<file path="src/rtl/spi_seq_pkg.sv">
//----------------------------------------------------------------------------
// Module      : spi_seq_pkg
// Description : Shared types and constants for the SPI transfer sequencer.
//               Holds the FSM state encoding, the master/slave transmit
//               pattern tables and the index/error-count widths.
// Revision    : 1.0 - initial release
//----------------------------------------------------------------------------
`default_nettype none

package spi_seq_pkg;

  localparam int ERR_W   = 4;
  localparam int IDX_W   = 3;
  localparam int DATA_W  = 8;
  localparam int NUM_PAT = 8;

  typedef enum logic [2:0] {
    ST_IDLE  = 3'd0,
    ST_GAP   = 3'd1,
    ST_RUN   = 3'd2,
    ST_CHECK = 3'd3,
    ST_DONE  = 3'd4
  } seq_state_e;

  // Element 0 is the leftmost entry, so MASTER_PAT[0] == 8'h10.
  localparam logic [0:NUM_PAT-1][DATA_W-1:0] MASTER_PAT = {
    8'h10, 8'h44, 8'h21, 8'h34, 8'h77, 8'h88, 8'h32, 8'h16
  };

  localparam logic [0:NUM_PAT-1][DATA_W-1:0] SLAVE_PAT = {
    8'h54, 8'h23, 8'h75, 8'h86, 8'h23, 8'h56, 8'h12, 8'h79
  };

  // Error counter increment that sticks at all-ones.
  function automatic logic [ERR_W-1:0] err_sat_inc(input logic [ERR_W-1:0] v);
    return (v == '1) ? v : v + 1'b1;
  endfunction

endpackage

`default_nettype wire

</file>
<file path="src/rtl/spi_xfer_sequencer_if.sv">
//----------------------------------------------------------------------------
// Module      : spi_xfer_sequencer_if
// Description : Platform-side handshake and data bus between the transfer
//               sequencer and the SPI master/slave platform.
//   om_work_en          : transfer request (sequencer -> platform)
//   om_data_bus_master  : byte the master transmits
//   om_data_bus_slave   : byte the slave transmits
//   im_work_end_master  : master transfer-complete flag
//   im_work_end_slave   : slave transfer-complete flag
//   im_data_bus_master  : byte received by the master
//   im_data_bus_slave   : byte received by the slave
//   modport master : sequencer view; modport slave : platform view
// Revision    : 1.0 - initial release
//----------------------------------------------------------------------------
`default_nettype none

interface spi_xfer_sequencer_if
  import spi_seq_pkg::*;
();

  logic              om_work_en;
  logic [DATA_W-1:0] om_data_bus_master;
  logic [DATA_W-1:0] om_data_bus_slave;
  logic              im_work_end_master;
  logic              im_work_end_slave;
  logic [DATA_W-1:0] im_data_bus_master;
  logic [DATA_W-1:0] im_data_bus_slave;

  modport master (
    output om_work_en,
    output om_data_bus_master,
    output om_data_bus_slave,
    input  im_work_end_master,
    input  im_work_end_slave,
    input  im_data_bus_master,
    input  im_data_bus_slave
  );

  modport slave (
    input  om_work_en,
    input  om_data_bus_master,
    input  om_data_bus_slave,
    output im_work_end_master,
    output im_work_end_slave,
    output im_data_bus_master,
    output im_data_bus_slave
  );

endinterface

`default_nettype wire

</file>
<file path="src/rtl/spi_seq_pattern_rom.sv">
//----------------------------------------------------------------------------
// Module      : spi_seq_pattern_rom
// Description : Combinational transfer-index to (master, slave) byte lookup.
//   idx         : in  IDX_W  transfer index
//   master_byte : out DATA_W byte the master transmits at idx
//   slave_byte  : out DATA_W byte the slave transmits at idx
// Revision    : 1.0 - initial release
//----------------------------------------------------------------------------
`default_nettype none

module spi_seq_pattern_rom
  import spi_seq_pkg::*;
(
  input  logic [IDX_W-1:0]  idx,
  output logic [DATA_W-1:0] master_byte,
  output logic [DATA_W-1:0] slave_byte
);

  assign master_byte = MASTER_PAT[idx];
  assign slave_byte  = SLAVE_PAT[idx];

endmodule

`default_nettype wire

</file>
<file path="src/rtl/spi_xfer_sequencer.sv">
//----------------------------------------------------------------------------
// Module      : spi_xfer_sequencer
// Description : Launches a fixed sequence of full-duplex byte exchanges on
//               the SPI platform, waits for both end flags of each transfer,
//               cross-checks the received bytes and reports a saturating
//               error count plus a completion pulse.
//   clk          : in  clock, rising edge
//   rst          : in  synchronous active-high reset
//   im_start     : in  start pulse, honoured only when idle
//   bus          : spi_xfer_sequencer_if.master platform handshake/data
//   om_xfer_idx  : out current transfer index
//   om_busy      : out high whenever not idle
//   om_done      : out one-cycle end-of-sequence pulse
//   om_err_cnt   : out mismatch + timeout count, saturates at 15
//   om_timeout   : out sticky abort flag, cleared by the next start
// Configuration : `SPI_SEQ_LOOPBACK_CHECK_EN enables the received-byte
//                 compare; without it only timeouts are counted.
// Revision    : 1.0 - initial release
//----------------------------------------------------------------------------
`default_nettype none

module spi_xfer_sequencer
  import spi_seq_pkg::*;
#(
  parameter int GAP_CYCLES     = 10,
  parameter int NUM_XFERS      = 8,
  parameter int TIMEOUT_CYCLES = 1024
) (
  input  logic                    clk,
  input  logic                    rst,
  input  logic                    im_start,
  spi_xfer_sequencer_if.master    bus,
  output logic [IDX_W-1:0]        om_xfer_idx,
  output logic                    om_busy,
  output logic                    om_done,
  output logic [ERR_W-1:0]        om_err_cnt,
  output logic                    om_timeout
);

  localparam logic [2:0] S_IDLE  = ST_IDLE;
  localparam logic [2:0] S_GAP   = ST_GAP;
  localparam logic [2:0] S_RUN   = ST_RUN;
  localparam logic [2:0] S_CHECK = ST_CHECK;
  localparam logic [2:0] S_DONE  = ST_DONE;

  localparam int GAP_W = (GAP_CYCLES > 1) ? $clog2(GAP_CYCLES) : 1;
  localparam int RUN_W = (TIMEOUT_CYCLES > 1) ? $clog2(TIMEOUT_CYCLES) : 1;

  localparam logic [GAP_W-1:0] c_gap_last = GAP_W'(GAP_CYCLES - 1);
  localparam logic [RUN_W-1:0] c_run_last = RUN_W'(TIMEOUT_CYCLES - 1);
  localparam logic [IDX_W-1:0] c_idx_last = IDX_W'(NUM_XFERS - 1);

  logic [2:0]        r_state;
  logic [IDX_W-1:0]  r_idx;
  logic [ERR_W-1:0]  r_err;
  logic              r_timeout;
  logic [GAP_W-1:0]  r_gap_cnt;
  logic [RUN_W-1:0]  r_run_cnt;
  logic              r_end_m;
  logic              r_end_s;

  logic [DATA_W-1:0] w_pat_master;
  logic [DATA_W-1:0] w_pat_slave;
  logic              w_both_end;
  logic              w_mismatch;
  logic              w_bus_valid;

  spi_seq_pattern_rom u_rom (
    .idx         (r_idx),
    .master_byte (w_pat_master),
    .slave_byte  (w_pat_slave)
  );

  // Flags seen on an earlier RUN cycle or on this one both count.
  assign w_both_end = (r_end_m | bus.im_work_end_master) &
                      (r_end_s | bus.im_work_end_slave);

`ifdef SPI_SEQ_LOOPBACK_CHECK_EN
  // Loopback: the master receives the slave's byte and vice versa. A transfer
  // with either side wrong counts as a single error.
  assign w_mismatch = (bus.im_data_bus_master != w_pat_slave) ||
                      (bus.im_data_bus_slave  != w_pat_master);
`else
  assign w_mismatch = 1'b0;
`endif

  always_ff @(posedge clk) begin
    if (rst) begin
      r_state   <= S_IDLE;
      r_idx     <= '0;
      r_err     <= '0;
      r_timeout <= 1'b0;
      r_gap_cnt <= '0;
      r_run_cnt <= '0;
      r_end_m   <= 1'b0;
      r_end_s   <= 1'b0;
    end else begin
      case (r_state)
        S_IDLE: begin
          if (im_start) begin
            r_idx     <= '0;
            r_err     <= '0;
            r_timeout <= 1'b0;
            r_gap_cnt <= '0;
            r_state   <= S_GAP;
          end
        end

        S_GAP: begin
          if (r_gap_cnt == c_gap_last) begin
            r_run_cnt <= '0;
            r_end_m   <= 1'b0;
            r_end_s   <= 1'b0;
            r_state   <= S_RUN;
          end else begin
            r_gap_cnt <= r_gap_cnt + 1'b1;
          end
        end

        S_RUN: begin
          r_end_m <= r_end_m | bus.im_work_end_master;
          r_end_s <= r_end_s | bus.im_work_end_slave;
          // A completion on the last allowed cycle wins over the abort.
          if (w_both_end) begin
            r_state <= S_CHECK;
          end else if (r_run_cnt == c_run_last) begin
            r_timeout <= 1'b1;
            r_err     <= err_sat_inc(r_err);
            r_state   <= S_DONE;
          end else begin
            r_run_cnt <= r_run_cnt + 1'b1;
          end
        end

        S_CHECK: begin
          if (w_mismatch) begin
            r_err <= err_sat_inc(r_err);
          end
          if (r_idx == c_idx_last) begin
            r_state <= S_DONE;
          end else begin
            r_idx     <= r_idx + 1'b1;
            r_gap_cnt <= '0;
            r_state   <= S_GAP;
          end
        end

        S_DONE: begin
          r_state <= S_IDLE;
        end

        default: begin
          r_state <= S_IDLE;
        end
      endcase
    end
  end

  // Buses carry the pattern from GAP entry through CHECK so they are settled
  // well before and throughout the request window.
  assign w_bus_valid = (r_state == S_GAP) || (r_state == S_RUN) ||
                       (r_state == S_CHECK);

  assign bus.om_work_en         = (r_state == S_RUN);
  assign bus.om_data_bus_master = w_bus_valid ? w_pat_master : '0;
  assign bus.om_data_bus_slave  = w_bus_valid ? w_pat_slave  : '0;

  assign om_xfer_idx = r_idx;
  assign om_busy     = (r_state != S_IDLE);
  assign om_done     = (r_state == S_DONE);
  assign om_err_cnt  = r_err;
  assign om_timeout  = r_timeout;

endmodule

`default_nettype wire

</file>
<file path="src/flat_wrapper.sv">
// flat-port wrapper written by rule: the top's interface ports become plain ports
module spi_xfer_sequencer_flat import spi_seq_pkg::*;
#(
  parameter int GAP_CYCLES     = 10,
  parameter int NUM_XFERS      = 8,
  parameter int TIMEOUT_CYCLES = 1024
)
  (clk, rst, im_start, om_xfer_idx, om_busy, om_done, om_err_cnt, om_timeout, bus_om_work_en, bus_om_data_bus_master, bus_om_data_bus_slave, bus_im_work_end_master, bus_im_work_end_slave, bus_im_data_bus_master, bus_im_data_bus_slave);
  spi_xfer_sequencer_if bus_i ();
  input  logic clk;
  input  logic rst;
  input  logic im_start;
  output logic [IDX_W-1:0] om_xfer_idx;
  output logic om_busy;
  output logic om_done;
  output logic [ERR_W-1:0] om_err_cnt;
  output logic om_timeout;
  output wire logic [$bits(bus_i.om_work_en)-1:0] bus_om_work_en;
  output wire logic [$bits(bus_i.om_data_bus_master)-1:0] bus_om_data_bus_master;
  output wire logic [$bits(bus_i.om_data_bus_slave)-1:0] bus_om_data_bus_slave;
  input wire logic [$bits(bus_i.im_work_end_master)-1:0] bus_im_work_end_master;
  input wire logic [$bits(bus_i.im_work_end_slave)-1:0] bus_im_work_end_slave;
  input wire logic [$bits(bus_i.im_data_bus_master)-1:0] bus_im_data_bus_master;
  input wire logic [$bits(bus_i.im_data_bus_slave)-1:0] bus_im_data_bus_slave;
  assign bus_om_work_en = bus_i.om_work_en;
  assign bus_om_data_bus_master = bus_i.om_data_bus_master;
  assign bus_om_data_bus_slave = bus_i.om_data_bus_slave;
  assign bus_i.im_work_end_master = bus_im_work_end_master;
  assign bus_i.im_work_end_slave = bus_im_work_end_slave;
  assign bus_i.im_data_bus_master = bus_im_data_bus_master;
  assign bus_i.im_data_bus_slave = bus_im_data_bus_slave;
  spi_xfer_sequencer #(.GAP_CYCLES(GAP_CYCLES), .NUM_XFERS(NUM_XFERS), .TIMEOUT_CYCLES(TIMEOUT_CYCLES)) u_core (.clk(clk), .rst(rst), .im_start(im_start), .bus(bus_i), .om_xfer_idx(om_xfer_idx), .om_busy(om_busy), .om_done(om_done), .om_err_cnt(om_err_cnt), .om_timeout(om_timeout));
endmodule
</file>
<file path="config.mk">
export PLATFORM = ihp-sg13g2
export DESIGN_NAME = spi_xfer_sequencer_flat
export DESIGN_NICKNAME = d
export VERILOG_FILES = /design/src/rtl/spi_seq_pkg.sv /design/src/rtl/spi_xfer_sequencer_if.sv /design/src/rtl/spi_seq_pattern_rom.sv /design/src/rtl/spi_xfer_sequencer.sv /design/src/flat_wrapper.sv
export SDC_FILE = /design/constraint.sdc
export NUM_CORES = 1
export LEC_CHECK = 0
export BUFFER_PORTS_ARGS = -buffer_cell sg13g2_buf_2
export CAP_MARGIN = 20
export CORE_MARGIN = 22
export CORE_UTILIZATION = 54
export CTS_CLUSTER_SIZE = 5
export DETAILED_ROUTE_END_ITERATION = 7
export PLACE_DENSITY_LB_ADDON = 0.05
export SETUP_SLACK_MARGIN = 0.4
export SYNTH_ARGS = -nofsm -noshare
export SYNTH_HDL_FRONTEND = slang
export SYNTH_SLANG_ARGS = --single-unit
</file>
<file path="constraint.sdc">
create_clock -name clk -period 1.57 [get_ports clk]
set_clock_uncertainty 0.15 [all_clocks]
set_input_delay 0.157 -clock clk [delete_from_list [all_inputs] [get_ports clk]]
set_output_delay 0.157 -clock clk [all_outputs]
set_load 0.02 [all_outputs]
</file>
==> flow_metrics.py <==
metrics = {
    "outcome": {
        "run_status": "finished, final reports clean",
    },
    "flow_run": {
        "maxCapViolations": 0,
    },
    "worst_setup_path": {
        "worst-path-stages": 5,
        "start_kind": "flop",
        "rr_endpoint": "u_core.r_state[2]",
        "arrival_ps": 980,
        "cp-endpoint": "bus_om_data_bus_master[6]",
        "cp_num_buf_inv": 2,
        "critical_path_class": "flop to primary output",
        "r2r-start": "u_core.r_run_cnt[4]",
        "path_cells": "nor2_2 -> or2_1 -> buf_8 -> nor3_2 -> buf_2",
        "crit_family": "simple AND/OR/NAND/NOR gates",
        "required_ps": 1260,
        "cp_slowest_stage_delay_ps": 230,
        "crit_path_start": "u_core.r_state[0]",
        "r2r_slack_ps": 310,
        "r2r_cells": 6,
        "endpoint_kind": "primary output",
        "slowest_stage": "dfrbpq_2",
        "worstPathMaxFanout": 7,
    },
    "final_layout": {
        "syn_to_final_growth_pct": 48.6,
        "fill_cells": 232,
        "drive_above_1_share_pct": 33.5,
        "fin_util_pct": 81.5,
        "nets": 375,
        "diodes": 0,
        "final_area_um2": 4670,
    },
    "clock_tree": {
        "cts_made_buffers": 5,
        "cts_tree": "done",
        "root_buffer": "buf_4",
        "clk_pin_slew_ps": 50,
        "numClockSinks": 27,
        "clock_latency_ps": 200,
        "cts-htree-levels": 2,
        "clock_path_buffers": 2,
    },
    "global_route": {
        "overflow": 0,
        "antenna_found_initial": 0,
        "grt_max_degree": 9,
        "grt_pass1_wl_mm": 11.1,
        "gr-usage-all-layers_pct": 6.77,
        "grt_pass1_vias": 1883,
    },
    "route": {
        "drc": 0,
        "drtIter0Drc": 119,
        "via_per_inst": 5.63,
        "wl_metal3_mm": 2.76,
        "antenna_left": 0,
        "dr.pass1.iters": 4,
        "metal2_length_mm": 4.27,
        "wire_per_inst_um": 21.1,
        "wl_metal4_um": 457,
        "drt_wl_total_mm": 7.49,
        "route.vias.total": 2000,
    },
    "synth": {
        "synth_seq_area_share_pct": 42.1,
        "synth_seq_cells": 27,
        "netlist_area_um2": 3140,
        "avgSynthCellArea_um2": 14.4,
        "synthCells": 219,
        "synth_cell_types": 32,
        "ys_warn_count": 1,
        "ys.flop_type": "dfrbpq_1",
    },
    "sta": {
        "maxSlewHeadroom_pct": 90.0,
        "fin_crit_sh_pct": 81.8,
        "drv_fanout": 0,
        "rsz0062_at_grt": "true",
        "fin_crit_ps": 1280,
        "drv_slew": 0,
        "fin_tns_setup_ps": 0,
        "finalSetupViolations": 0,
        "max_freq_ghz": 0.779,
        "hold_viol": 0,
        "tightest_slew_ps": 250,
    },
    "floorplan": {
        "rows": 20,
        "die_y_um": 120,
        "fp.coreArea_um2": 5730,
        "fp.dieW_um": 120,
        "top_level_ports": 48,
        "start_util_pct": 54.8,
        "die-area_um2": 14500,
        "tapcell.inserted": 0,
    },
    "power": {
        "p_leak_nw": 100,
        "power.total_mw": 1.45,
        "ir_worst_vdd_v": 0.00490,
        "p_per_area_nw_per_um2": 310,
    },
    "placement": {
        "gp_congestion": 0.482,
        "dp_hpwl_mm": 4.37,
        "placed_area_um2": 3650,
        "port_buffers": 31,
    },
    "hold_path": {
        "min_path_type": "input pin to flop",
    },
}
how the worst min path moves through the flow:
stage,start,endpoint,slack (ps),cells after the start
final,bus_im_work_end_slave,u_core.r_end_s,10,3
after global routing,bus_im_work_end_slave,u_core.r_end_s,20,3
after CTS,bus_im_work_end_slave,u_core.r_end_s,10,3
after detailed placement,u_core.r_end_m,u_core.r_end_m,130,2
after global placement,u_core.r_end_m,u_core.r_end_m,130,2
after floorplan,u_core.r_end_m,u_core.r_end_m,110,2
power breakdown:
part | internal, mW | switching (mW)
Combinational | 0.0922 | 0.116
Clock | 0.134 | 0.155
Sequential | 0.943 | 0.00796
through the flow:
step	hold slack (ps)	instances	setup slack [ps]
global route	15.4	355	210
floorplan	113	245	317
detailed placement	134	278	208
global placement	130	278	208
CTS	10.7	332	316
finish	14.8	355	286
cells in the final DEF (no fill, tap or decap), types with 9 or more instances in the layout:
cell / Yosys / layout
buf_2: 1 / 37
nor2_1: 22 / 15
tiehi: 1 / 27
buf_1: 9 / 63
o21ai_1: 17 / 17
nand2_1: 13 / 10
dfrbpq_1: 27 / 11
inv_1: 13 / 10
nor2_2: 3 / 10
nor3_2: 2 / 13
buf_8: 0 / 12
dfrbpq_2: 0 / 16
a21oi_1: 20 / 14
and2_1: 9 / 9
timing repair:
| item | 4_1_cts | 5_1_grt |
|---|---|---|
| pin swaps | 38 | 22 |
| gates resized for setup | 59 | 26 |
| hold buffers | 1 | 0 |
| endpoints found under the setup margin | 43 | 43 |
| endpoints found under the hold margin | 3 | 0 |
| setup buffers | 45 | 23 |
logic make-up after synthesis:
kind of cell,count (synthesis),share of synthesized area [%]
simple gates,107,31.7
compound gates,47,14.7
flops,27,42.1
buf+inv,25,5.31
xor+xnor,8,3.69
mux,4,2.31
other cells,1,0.231
metal layers:
| metal | part of all wire (%) | track usage [%] | vias up |
|---|---|---|---|
| Metal5 | 0.053 | 0 | - |
| Metal4 | 6.1 | 0 | 2 |
| Metal3 | 37 | 9.47 | 85 |
| Metal2 | 57 | 18.9 | 888 |
| Metal1 | - | - | 1025 |
cell type report:
type                       count  area (µm²)  area share (%)
clock inverter                 1        5.44           0.116
clock buffer                   7        87.1            1.86
tie                           27         196            4.19
multi-input combinational    166        1830            39.2
inverter                      14        96.2            2.06
sequential                    27        1350            28.9
timing repair buffer         113        1110            23.7
state kept, by name, summed over array words and instances (netlist names):
name and cells:
u_core.r_end_m 1, u_core.om_timeout 1, u_core.om_xfer_idx 3, u_core.r_state 3
u_core.r_end_s 1, u_core.om_err_cnt 4, u_core.r_run_cnt 10, u_core.r_gap_cnt 4
worst reg2reg max path, stage delays in order (launching register included):
cell and delay (ps):
dfrbpq_2 200, and4_1 160, nand3_1 150, nor3_2 200, buf_1 110, a21oi_1 40, nor4_2 110
Yosys cell counts, types with 2 or more instances:
cell	n	area, µm²
xnor2_1	4	58.1
a21oi_1	20	181
mux2_1	4	72.6
buf_1	9	65.3
dfrbpq_1	27	1320
and4_1	3	43.5
and3_1	5	63.5
and2_1	9	81.6
nand2b_1	10	90.7
or2_1	4	36.3
nand2_1	13	94.3
nor3_1	14	127
o21ai_1	17	154
nor2_1	22	160
xor2_1	4	58.1
nor2b_1	4	36.3
a22oi_1	5	54.2
inv_1	13	70.8
nor2_2	3	32.7
a221oi_1	4	58.1
nand4_1	4	43.5
nand3_1	7	63.5
nor4_1	4	43.5
nor3_2	2	32.7
(Power assumes the default switching activity.)
